===== src/rtl/sipo_deserializer.sv =====
// rtl/sipo_deserializer.sv - serial-in/parallel-out receiver with one-entry holding register
module sipo_deserializer #(
    parameter  int N  = 8,
    localparam int CW = $clog2(N)
) (
    input  logic         clk,
    input  logic         rst,
    input  logic         start,
    input  logic         abort,
    input  logic         ser_en,
    input  logic         ser_in,
    input  logic         dir,
    input  logic         out_ready,
    output logic [N-1:0] OUT,
    output logic         out_valid,
    output logic         busy,
    output logic         overrun
);

    typedef enum logic {
        IDLE  = 1'b0,
        SHIFT = 1'b1
    } state_t;

    state_t         state_q, state_d;
    logic [N-1:0]   shreg_q, shreg_d;
    logic [CW-1:0]  cnt_q, cnt_d;
    logic           dir_q, dir_d;
    logic [N-1:0]   out_q, out_d;
    logic           valid_q, valid_d;
    logic           overrun_q, overrun_d;
    logic [N-1:0]   shifted;
    logic           last_bit;
    logic           slot_free;

    always_ff @(posedge clk) begin
        if (rst) begin
            state_q   <= IDLE;
            shreg_q   <= '0;
            cnt_q     <= '0;
            dir_q     <= 1'b0;
            out_q     <= '0;
            valid_q   <= 1'b0;
            overrun_q <= 1'b0;
        end else begin
            state_q   <= state_d;
            shreg_q   <= shreg_d;
            cnt_q     <= cnt_d;
            dir_q     <= dir_d;
            out_q     <= out_d;
            valid_q   <= valid_d;
            overrun_q <= overrun_d;
        end
    end

    always_comb begin
        state_d   = state_q;
        shreg_d   = shreg_q;
        cnt_d     = cnt_q;
        dir_d     = dir_q;
        out_d     = out_q;
        valid_d   = valid_q;
        overrun_d = overrun_q;

        shifted   = dir_q ? {ser_in, shreg_q[N-1:1]} : {shreg_q[N-2:0], ser_in};
        last_bit  = (cnt_q == CW'(N - 1));
        // A word consumed in the same cycle frees the slot for a completing word.
        slot_free = !valid_q || out_ready;

        if (valid_q && out_ready) begin
            valid_d = 1'b0;
        end

        case (state_q)
            IDLE: begin
                if (start) begin
                    state_d = SHIFT;
                    cnt_d   = '0;
                    dir_d   = dir;
                    shreg_d = '0;
                end
            end
            SHIFT: begin
                if (abort) begin
                    state_d = IDLE;
                    cnt_d   = '0;
                end else if (ser_en) begin
                    shreg_d = shifted;
                    if (last_bit) begin
                        state_d = IDLE;
                        cnt_d   = '0;
                        if (slot_free) begin
                            out_d   = shifted;
                            valid_d = 1'b1;
                        end else begin
                            overrun_d = 1'b1;
                        end
                    end else begin
                        cnt_d = cnt_q + CW'(1);
                    end
                end
            end
            default: begin
                state_d = IDLE;
            end
        endcase
    end

    assign OUT       = out_q;
    assign out_valid = valid_q;
    assign busy      = (state_q == SHIFT);
    assign overrun   = overrun_q;

endmodule


===== config.mk =====
export PLATFORM = ihp-sg13g2
export DESIGN_NAME = sipo_deserializer
export DESIGN_NICKNAME = d
export VERILOG_FILES = /design/src/rtl/sipo_deserializer.sv
export SDC_FILE = /design/constraint.sdc
export NUM_CORES = 1
export LEC_CHECK = 0
export ABC_AREA = 1
export BUFFER_PORTS_ARGS = -buffer_cell sg13g2_buf_4
export CORE_AREA = 20 20 95 98
export CTS_BUF_LIST = sg13g2_buf_4 sg13g2_buf_8
export DETAILED_ROUTE_END_ITERATION = 12
export DIE_AREA = 0 0 115 118
export SLEW_MARGIN = 20
export SYNTH_ARGS = -nofsm -noshare
export SYNTH_HDL_FRONTEND = slang
export SYNTH_SLANG_ARGS = --single-unit

===== constraint.sdc =====
create_clock -name clk -period 1.85 [get_ports clk]
set_input_delay 0.185 -clock clk [delete_from_list [all_inputs] [get_ports clk]]
set_output_delay 0.185 -clock clk [all_outputs]
set_load 0.02 [all_outputs]

After elaboration in Yosys (flattened, before gate mapping)
Index checks and enable logic that the tools add are counted.
{"block": "classes", "n_addsub": 1, "n_eq_ne": 5, "n_mux": 21, "n_bitwise": 3, "reduce_logical": 8}
{"cell": "8-bit two-way mux", "count": 4}
{"cell": "8-bit one-hot mux with 2 select lines", "count": 1}
{"cell": "3-bit two-way mux", "count": 4}
{"cell": "1-bit two-way mux", "count": 10}
{"cell": "5-bit AND reduction", "count": 2}
{"cell": "2-bit inequality test, second input constant", "count": 3}
{"cell": "3-bit one-hot mux with 2 select lines", "count": 1}
{"cell": "2-bit AND reduction", "count": 2}
{"cell": "3-bit by 1-bit adder with 3-bit output, second input constant", "count": 1}
{"cell": "3-bit equality test, second input constant", "count": 1}
{"cell": "3-bit inequality test, second input constant", "count": 1}
{"cell": "1-bit NOT", "count": 3}
{"cell": "3-bit AND reduction", "count": 1}
{"cell": "1-bit one-hot mux with 2 select lines", "count": 1}
{"cell": "1-bit logical AND", "count": 1}
{"cell": "1-bit logical NOT", "count": 1}
{"cell": "1-bit logical OR", "count": 1}
{"block": "totals", "ff_bits": 23, "in_bits": 8, "out_inout_bits": 11, "word_cells": 45}

Longest topological paths before layout
Gate-level depths: netlist of the first run.
{"block": "depth", "ltp_word": 7, "mapped_depth": 7}

Worst setup path after synthesis of the first run
Ideal clock, no wire load.
{"block": "synth_timing", "kind": "register to register", "start": "register state_q, in the netlist busy", "end": "register out_q[0], in the netlist OUT[0]", "setup_time_ns": 0.118, "arrival_ns": 0.740, "required_ns": 1.732, "path_slack_ns": 0.992, "path_stages_with_launch": 7, "cell_sequence": "dfrbpq_1 nand3_1 nor2_2 buf_4 nand3_1 nand2_1 nor2b_1"}
{"block": "synth_via", "elab_chain_cells": 1}
{"element": "from (decl)", "line": "25", "rtl": "state_t state_q, state_d;"}
{"element": "from (signal assigned)", "line": "46", "rtl": "state_q <= state_d;"}
{"element": "5-bit AND reduction (no line)"}
{"element": "to (signal assigned)", "line": "50", "rtl": "out_q <= out_d;"}
{"element": "to (decl)", "line": "29", "rtl": "logic [N-1:0] out_q, out_d;"}
No other way between the ends.
A chain may end at the register's enable or synchronous reset.

Final worst setup path of the first run
{"block": "layout_timing", "start": "register cnt_q[0]", "end": "register out_q[2], in the netlist OUT[2]"}
{"block": "layout_via", "elab_chain_cells": 2}
{"element": "from (decl)", "line": "27", "rtl": "logic [CW-1:0] cnt_q, cnt_d;"}
{"element": "from (signal assigned)", "line": "48", "rtl": "cnt_q <= cnt_d;"}
{"element": "3-bit equality test", "line": "66", "rtl": "last_bit = (cnt_q == CW'(N - 1));"}
{"element": "5-bit AND reduction (no line)"}
No other way between the ends.

==> flow_summary.json, run 1 <==
{
  "final_antenna_net_count": 0,
  "cp-start-kind": "flip-flop",
  "drv_fanout": 0,
  "p_total_uw": 933,
  "whs_path_depth": 2,
  "dr.pass1.iters": 4,
  "grt_pass1_vias": 1018,
  "fmax_mhz": 925,
  "ys.flop_type": "dfrbpq_1",
  "taps": 0,
  "final-hold-violation-count": 0,
  "gp_congestion": 0.464,
  "ys_warn_count": 1,
  "wl_per_cell_um": 16.5,
  "synth.distinct_cells": 15,
  "path_cells": "nand3_1 > nor2_2 > buf_1 > nand2_2 > nand2b_1 > nor2b_1",
  "yosys.cell_count.top_type": "nand2_1",
  "portBuffers": 18,
  "peakVddDrop_v": 0.00573,
  "place_area_mm2": 0.00259,
  "dr.first_iter.drc_count": 38,
  "cts_tree": "done",
  "syn_to_final_growth_pct": 22.5,
  "synth_commonest_cells": "nand2_1, dfrbpq_1, nor2b_1, nand2b_1, a21oi_1",
  "grt_max_degree": 9,
  "cp.arrival_ns": 1.14,
  "antenna_found_initial": 0,
  "synthSimpleGateAreaFrac_pct": 34.8,
  "drc": 0,
  "synth_top_area_share_pct": 51.7,
  "hold_buffers": 0,
  "final_area_mm2": 0.00267,
  "fin_setup_tns_ns": 0,
  "required_ns": 1.91,
  "cp_slowest_cell": "dfrbpq_1",
  "finalWorstSetupSlack_ns": 0.768,
  "status": "complete, no violations",
  "cp_max_fo": 8,
  "postCtsResizedCells": 0,
  "worst_slew_pin_slew_ns": 0.183,
  "syn_area_per_cell_um2": 14.6,
  "clkSinkCount": 23,
  "grt_pass1_wl_um": 5310,
  "worst-path-stages": 6,
  "die-area_mm2": 0.0136,
  "diodes": 0,
  "hp-class": "in2reg",
  "grt_setup_unrepaired": "false",
  "htreeDepth": 2,
  "crit_path_max_incr_delay_ns": 0.22,
  "muxShareOfSynthArea_pct": 0,
  "critical-path-top-delay-family": "simple AND/OR/NAND/NOR gates",
  "yosysSeqAreaShare_pct": 51.7,
  "avgViaCountPerCell": 4.89,
  "cts-buffers-inserted": 5,
  "finalSetupViolations": 0,
  "grt_usage_pct": 3.56,
  "dp_hpwl_um": 2740,
  "fillers": 326,
  "drive_gt1_share_pct": 14.7,
  "period_share_pct": 58.5,
  "grt_overflow": 0,
  "synth_comb_area_leader": "simple AND/OR/NAND/NOR gates",
  "fin_crit_ns": 1.08,
  "wl_metal3_um": 1430,
  "clockBufferDepth": 2,
  "row_count": 19,
  "drv_slew": 0,
  "path_buf_inv": 1,
  "p_leak_nw": 178,
  "clk_latency_ns": 0.19,
  "synth_area_leaders": "dfrbpq_1, nand2_1, nor2b_1",
  "final_util_pct": 50.0,
  "cts-root-buf": "buf_4",
  "synth_xor_area_share_pct": 0,
  "dpl_worst_slack_ns": 0.752,
  "ys_ff_latch": 23,
  "synth_top_cell_by_area": "dfrbpq_1",
  "worstSetupPathType": "reg2reg",
  "wl_metal2_um": 1780,
  "cts_setup_buffers": 0,
  "core_mm2": 0.00534,
  "clkSlewWorstSetupHoldPaths_ns": 0.04,
  "synth-compound-area-share_pct": 7.90,
  "synthesis.area_mm2": 0.00218,
  "ff2ff_path_depth": 6,
  "totalWireLength_um": 3250,
  "ios": 19,
  "vias": 963,
  "synth_cells": 149,
  "final_cells": 197,
  "start_util_pct": 40.8,
  "p_per_area_mw_per_mm2": 349,
  "fin_skew_ns": 0.00353,
  "nNetsFinal": 206,
  "post-place-cells": 191,
  "cap_violations": 0,
  "die_w_um": 115,
  "end_kind": "flip-flop",
  "die_y_um": 118,
  "metal4_length_um": 41,
  "hold_slack_ns": 0.135,
  "slew_headroom_pct": 92.7
}
-- cells in the final DEF, fill, tap and decap left out, drive strengths merged --
cell and instances:
nor2b 19, a21oi 14, nand2b 17, o21ai 5
nand2 32, inv 11, nor2 13, tiehi 23
dfrbpq 23, buf 30, nand3 10
-- area by class of cell --
class	count	area, um^2	area share, %
clock buffer	5	72.6	2.72
clock inverter	1	5.44	0.204
inverter	10	58.1	2.17
multi-input combinational	110	931	34.8
sequential	23	1130	42.2
tie	23	167	6.25
timing repair buffer	25	312	11.7
-- path summary, 6_finish.rpt --
| check | from | to | slack [ns] |
|---|---|---|---|
| max | cnt_q[0] | OUT[2] | 0.77 |
| min | rst | busy | 0.13 |
| max reg2reg | cnt_q[0] | OUT[2] | 0.77 |
| min reg2reg | cnt_q[2] | cnt_q[2] | 0.29 |
-- power by group --
group	switching [mW]	internal, mW
logic	0.0316	0.0206
clock network	0.0986	0.101
registers	0.00379	0.678
total	0.134	0.799
-- worst reg2reg max path, stage delays in order (launching register included) --
cell      delay (ns)
dfrbpq_1        0.22
nand3_1         0.14
nor2_2          0.13
buf_1           0.16
nand2_2         0.14
nand2b_1        0.07
nor2b_1         0.10
-- state kept, by name (all words and copies together) (netlist names) --
register and cells:
overrun 1, cnt_q 3, OUT 8, busy 1, dir_q 1, out_valid 1, shreg_q 8
-- logic make-up (layout without fill, tap and decap cells) --
| family | Yosys count | count (layout) |
|---|---|---|
| buffers and inverters | 15 | 41 |
| DFF | 23 | 23 |
| AOI/OAI and AO/OA | 19 | 19 |
| and+or+nand+nor | 91 | 91 |
| other | 1 | 23 |
-- layer usage --
layer / global-route usage, % / vias to the layer above / part of all wire, %
Metal1: - / 559 / -
Metal2: 8.02 / 393 / 55
Metal3: 6.33 / 11 / 44
Metal4: 0 / 0 / 1.3
Metal5: 0 / - / 0
(Power assumes the default switching activity.)
==> run 2, diff against run 1 <==
==> constraint.sdc (replaced) <==
create_clock -name clk -period 0.9 [get_ports clk]
set_input_delay 0.09 -clock clk [delete_from_list [all_inputs] [get_ports clk]]
set_output_delay 0.09 -clock clk [all_outputs]
set_load 0.02 [all_outputs]
==> flow_summary.json, run 2 (synthesis results as in run 1) <==
{
  "drc": 0,
  "vias": 1008,
  "cp-start-kind": "flip-flop",
  "ios": 19,
  "p_total_mw": 1.95,
  "period_share_pct": 95.4,
  "cap_violations": 0,
  "htreeDepth": 2,
  "cp.arrival_ns": 0.94,
  "final_cells": 205,
  "avgViaCountPerCell": 4.92,
  "reg2reg_from": "busy",
  "worstSetupPathType": "reg2reg",
  "grt_usage_pct": 4.00,
  "dpl_worst_slack_ns": 0.0370,
  "clockBufferDepth": 2,
  "post-place-cells": 197,
  "start_util_pct": 40.8,
  "cp_slowest_cell": "dfrbpq_1",
  "hp-class": "in2reg",
  "grt_max_degree": 9,
  "seq_area_mm2": 0.00113,
  "r2r_setup_slack_ns": 0.04,
  "grt_pass1_wl_um": 5890,
  "cp_max_fo": 8,
  "drv_fanout": 0,
  "core_mm2": 0.00534,
  "hold_path_end": "shreg_q[2]",
  "finalSetupViolations": 0,
  "finalWorstSetupSlack_ns": 0.0414,
  "dr.pass1.iters": 4,
  "required_ns": 0.98,
  "dp_hpwl_um": 2870,
  "nNetsFinal": 214,
  "wl_per_cell_um": 17.6,
  "path_buf_inv": 0,
  "antenna_found_initial": 0,
  "hp-start": "rst",
  "fin_skew_ns": 0.00449,
  "p_leak_nw": 172,
  "critical-path-top-delay-family": "simple AND/OR/NAND/NOR gates",
  "totalWireLength_um": 3610,
  "cts-root-buf": "buf_4",
  "final_cell_mix": "nand2_1, buf_4, dfrbpq_1, tiehi, nor2b_1",
  "gp_congestion": 0.464,
  "cts-buffers-inserted": 5,
  "peakVddDrop_v": 0.00497,
  "crit_path_max_incr_delay_ns": 0.19,
  "fin_crit_ns": 0.859,
  "final_antenna_net_count": 0,
  "die-area_mm2": 0.0136,
  "whs_path_depth": 2,
  "worst_slew_pin_slew_ns": 0.167,
  "clkSinkCount": 23,
  "end_kind": "flip-flop",
  "hold_buffers": 0,
  "p_per_area_mw_per_mm2": 704,
  "grt_pass1_vias": 1042,
  "fillers": 327,
  "final_common_cell": "nand2_1",
  "slew_headroom_pct": 93.4,
  "status": "complete, no violations",
  "multiInputGateArea_um2": 947,
  "die_w_um": 115,
  "drive_gt1_share_pct": 17.1,
  "portBuffers": 18,
  "path_cells": "nand3_1 > nor2_2 > nand2_2 > nand2b_1 > nor2b_2",
  "die_y_um": 118,
  "row_count": 19,
  "dr.first_iter.drc_count": 24,
  "fmax_mhz": 1160,
  "diodes": 0,
  "grt_setup_unrepaired": "true",
  "taps": 0,
  "grt_overflow": 0,
  "clkSlewWorstSetupHoldPaths_ns": 0.05,
  "clk_latency_ns": 0.20,
  "syn_to_final_growth_pct": 27.0,
  "drv_slew": 0,
  "final-hold-violation-count": 0,
  "cts_tree": "done",
  "r2r-end": "OUT[5]",
  "ff2ff_path_depth": 5
}
[run 2: cell count changes in the layout (fill, tap and decap cells not counted), sizes merged]
cell  delta
buf      +8
[run 2: how the worst max path moves through the flow]
stage | to | start | slack [ns] | depth (start not counted)
6_report | OUT[5] | busy | 0.04 | 5
5_1_grt | OUT[6] | cnt_q[0] | -0.04 | 6
4_1_cts | OUT[3] | busy | 0.02 | 5
3_5_place_dp | OUT[3] | busy | 0.04 | 5
3_3_place_gp | OUT[3] | busy | 0.04 | 5
2_1_floorplan | OUT[0] | busy | 0.04 | 6
[run 2: layout make-up]
class	instances	area share, %
clock buffers	5	2.62
tie cells	23	6.02
clock inverters	1	0.196
repair buffers	33	14.2
flip-flops and latches	23	40.7
multi-input cells	110	34.2
inverters	10	2.10
[run 2: report_power, final]
group	internal (mW)	switching (mW)	total, mW
clock	0.208	0.224	0.432
combinational	0.0495	0.0731	0.123
sequential	1.39	0.00416	1.40
total	1.65	0.301	1.95
[run 2: what timing repair did]
item,4_1_cts,5_1_grt
setup buffers,0,2
gates resized for setup,0,7
endpoints found under the setup margin,0,12
[run 2: worst register-to-register path, stage by stage, from the launching register on]
cell and delay, ns:
dfrbpq_1 0.19, nand3_1 0.12, nor2_2 0.13, nand2_2 0.14, nand2b_1 0.07, nor2b_2 0.10
[run 2: per-layer routing]
layer / GRT usage, % / vias up / routed length [um]
Metal1: - / 575 / -
Metal2: 10.3 / 431 / 2050
Metal3: 6.14 / 2 / 1550
Metal4: 0 / 0 / 11
Metal5: 0 / - / 0
[run 2: metrics by stage]
| step | setup TNS (ns) | cell area, um^2 | utilization (%) | hold slack, ns |
|---|---|---|---|---|
| final | 0 | 2770 | 51.9 | 0.0285 |
| after global routing | -0.219 | 2770 | 51.9 | 0.0203 |
| after CTS | 0 | 2720 | 50.9 | 0.0245 |
| after detailed placement | 0 | 2640 | 49.4 | 0.237 |
| after global placement | 0 | 2640 | 49.4 | 0.235 |
| after floorplan | 0 | 2340 | - | 0.143 |
==> run 3, diff against run 2 <==
--- a/config.mk
+++ b/config.mk
@@ -5,12 +5,11 @@
 export SDC_FILE = /design/constraint.sdc
 export NUM_CORES = 1
 export LEC_CHECK = 0
-export ABC_AREA = 1
 export BUFFER_PORTS_ARGS = -buffer_cell sg13g2_buf_4
-export CORE_AREA = 20 20 95 98
+export CORE_AREA = 20 20 96 99
 export CTS_BUF_LIST = sg13g2_buf_4 sg13g2_buf_8
 export DETAILED_ROUTE_END_ITERATION = 12
-export DIE_AREA = 0 0 115 118
+export DIE_AREA = 0 0 116 119
 export SLEW_MARGIN = 20
 export SYNTH_ARGS = -nofsm -noshare
 export SYNTH_HDL_FRONTEND = slang
==> flow_summary.json, run 3 <==
{
  "clockBufferDepth": 2,
  "synth.distinct_cells": 23,
  "cap_violations": 0,
  "synth_area_leaders": "dfrbpq_1, mux2_1, nor2b_1",
  "cts_tree": "done",
  "grt_usage_pct": 3.74,
  "die-area_mm2": 0.0138,
  "dr.first_iter.drc_count": 43,
  "fin_crit_ns": 0.901,
  "syn_to_final_growth_pct": 28.6,
  "final-hold-violation-count": 0,
  "yosysSeqAreaShare_pct": 51.3,
  "fmax_mhz": 1110,
  "taps": 0,
  "synth_commonest_cells": "dfrbpq_1, mux2_1, nor2b_1, inv_1",
  "drc": 0,
  "clkSinkCount": 23,
  "status": "finished, violations left",
  "core_mm2": 0.00573,
  "totalWireLength_um": 3420,
  "violations": "setup timing",
  "use_metal3_pct": 5.53,
  "worstSetupPathType": "reg2reg",
  "ios": 19,
  "diodes": 0,
  "ys_ff_latch": 23,
  "use_metal4_pct": 0,
  "muxShareOfSynthArea_pct": 14.0,
  "htreeDepth": 2,
  "antenna_found_initial": 0,
  "gp_congestion": 0.514,
  "grt_pass1_vias": 1020,
  "dr.pass1.iters": 4,
  "synth_comb_area_leader": "simple AND/OR/NAND/NOR gates",
  "final_cells": 185,
  "metal4_length_um": 15,
  "post-place-cells": 173,
  "period_share_pct": 100,
  "fin_skew_ns": 0.00556,
  "end_kind": "flip-flop",
  "critical-path-top-delay-family": "simple AND/OR/NAND/NOR gates",
  "drv_fanout": 0,
  "crit_path_max_incr_delay_ns": 0.21,
  "ys_warn_count": 1,
  "synth_top_area_share_pct": 51.3,
  "wl_metal2_um": 1970,
  "synth_cells": 127,
  "hold_slack_ns": 0.0702,
  "hp-class": "in2reg",
  "hold_buffers": 0,
  "vias": 948,
  "start_util_pct": 38.3,
  "yosys.cell_count.top_type": "dfrbpq_1",
  "use_metal2_pct": 10.1,
  "finalSetupViolations": 1,
  "finalWorstSetupSlack_ns": -0.000619,
  "p_leak_nw": 191,
  "cp-start-kind": "flip-flop",
  "clkSlewWorstSetupHoldPaths_ns": 0.05,
  "nNetsFinal": 192,
  "synthesis.area_mm2": 0.00220,
  "final_cell_mix": "tiehi, buf_4, dfrbpq_1",
  "required_ns": 0.97,
  "synth-compound-area-share_pct": 6.94,
  "row_count": 20,
  "synthSimpleGateAreaFrac_pct": 22.6,
  "worst_slew_pin_slew_ns": 0.286,
  "grt_pass1_wl_um": 5830,
  "busiest_layer": "Metal2",
  "final_antenna_net_count": 0,
  "wl_per_cell_um": 18.5,
  "wl_metal3_um": 1440,
  "drv_slew": 0,
  "cp.arrival_ns": 0.97,
  "grt_max_degree": 9,
  "slew_headroom_pct": 88.6,
  "synth_top_cell_by_area": "dfrbpq_1",
  "peakVddDrop_v": 0.00342,
  "avgViaCountPerCell": 5.12,
  "syn_area_per_cell_um2": 17.3,
  "drive_gt1_share_pct": 18.9,
  "dpl_worst_slack_ns": -0.00261,
  "p_per_area_mw_per_mm2": 693,
  "ys.flop_type": "dfrbpq_1",
  "dp_hpwl_um": 2810,
  "path_cells": "nand4_1 > nor3_2 > mux2_1",
  "grt_overflow": 0,
  "cts-buffers-inserted": 5,
  "portBuffers": 18,
  "grt_setup_unrepaired": "true",
  "die_w_um": 116,
  "synth_xor_area_share_pct": 0,
  "clk_latency_ns": 0.19,
  "cp_slowest_cell": "nor3_2",
  "cp_max_fo": 4,
  "cts-root-buf": "buf_4",
  "die_y_um": 119,
  "path_buf_inv": 0
}
==> run 3: cell types whose count changed after synthesis, moves of 5 or more <==
| cell | delta |
|---|---|
| mux2_1 | +17 |
| nor2b_1 | -6 |
| nand2_1 | -25 |
| a21oi_1 | -10 |
| nor2_1 | -9 |
| nand2b_1 | -13 |
| and2_1 | +10 |
| o21ai_1 | +5 |
==> run 3: per-stage QoR <==
stage	setup TNS [ns]	power, mW	cell area (um^2)	utilization [%]
6_report	-0.000619	1.96	2820	49.2
5_1_grt	-0.234	2.03	2820	49.2
4_1_cts	0	1.96	2770	48.4
3_5_place_dp	-0.00261	1.53	2680	46.7
3_3_place_gp	0	1.53	2680	46.7
2_1_floorplan	-0.0234	1.48	2360	-
==> run 3: cell families (layout without fill, tap and decap cells) <==
| kind of cell | count (synthesis) | count (layout) |
|---|---|---|
| AND/OR/NAND/NOR | 53 | 53 |
| flip-flops | 23 | 23 |
| multiplexers | 17 | 17 |
| buffers and inverters | 17 | 53 |
| AO/OA/AOI/OAI | 16 | 16 |
| other | 1 | 23 |
==> run 3: where the power goes <==
group | internal (mW) | total [mW] | switching [mW]
clock network | 0.215 | 0.440 | 0.224
registers | 1.39 | 1.39 | 0.00418
logic | 0.0565 | 0.121 | 0.0648
==> run 3: path summary, 6_finish.rpt <==
path              endpoint     start  slack (ns)  cells after the start
setup / recovery    OUT[4]  cnt_q[1]     -0.0006                      3
hold / removal       dir_q       dir        0.07                      3
setup reg to reg    OUT[4]  cnt_q[1]     -0.0006                      3
hold reg to reg    overrun   overrun        0.29                      2
==> run 3: what timing repair did <==
action                                 in CTS  in global routing
endpoints found under the hold margin       0                  0
setup endpoints to repair                   4                 14
setup buffers                               1                  3
pin swaps                                   2                  3
gates cloned                                0                  0
gates resized for setup                     0                  7
==> run 3: layout make-up <==
| type | instances | area, um^2 |
|---|---|---|
| Inverter | 11 | 59.9 |
| Fill cell | 362 | 2910 |
| Clock inverter | 3 | 16.3 |
| Tie cell | 23 | 167 |
| Timing Repair Buffer | 34 | 399 |
| Multi-Input combinational cell | 86 | 976 |
| Clock buffer | 5 | 72.6 |
| Sequential cell | 23 | 1130 |
==> run 3: tightest hold or removal path: stages <==
cell	delay, ns
buf_4	0.06
nand2_1	0.03
a21oi_1	0.05
==> run 3: metal layers <==
| layer | share of wire [%] | up-vias |
|---|---|---|
| Metal4 | 0.44 | 0 |
| Metal2 | 58 | 407 |
| Metal3 | 42 | 4 |
| Metal1 | - | 537 |
| Metal5 | 0 | - |
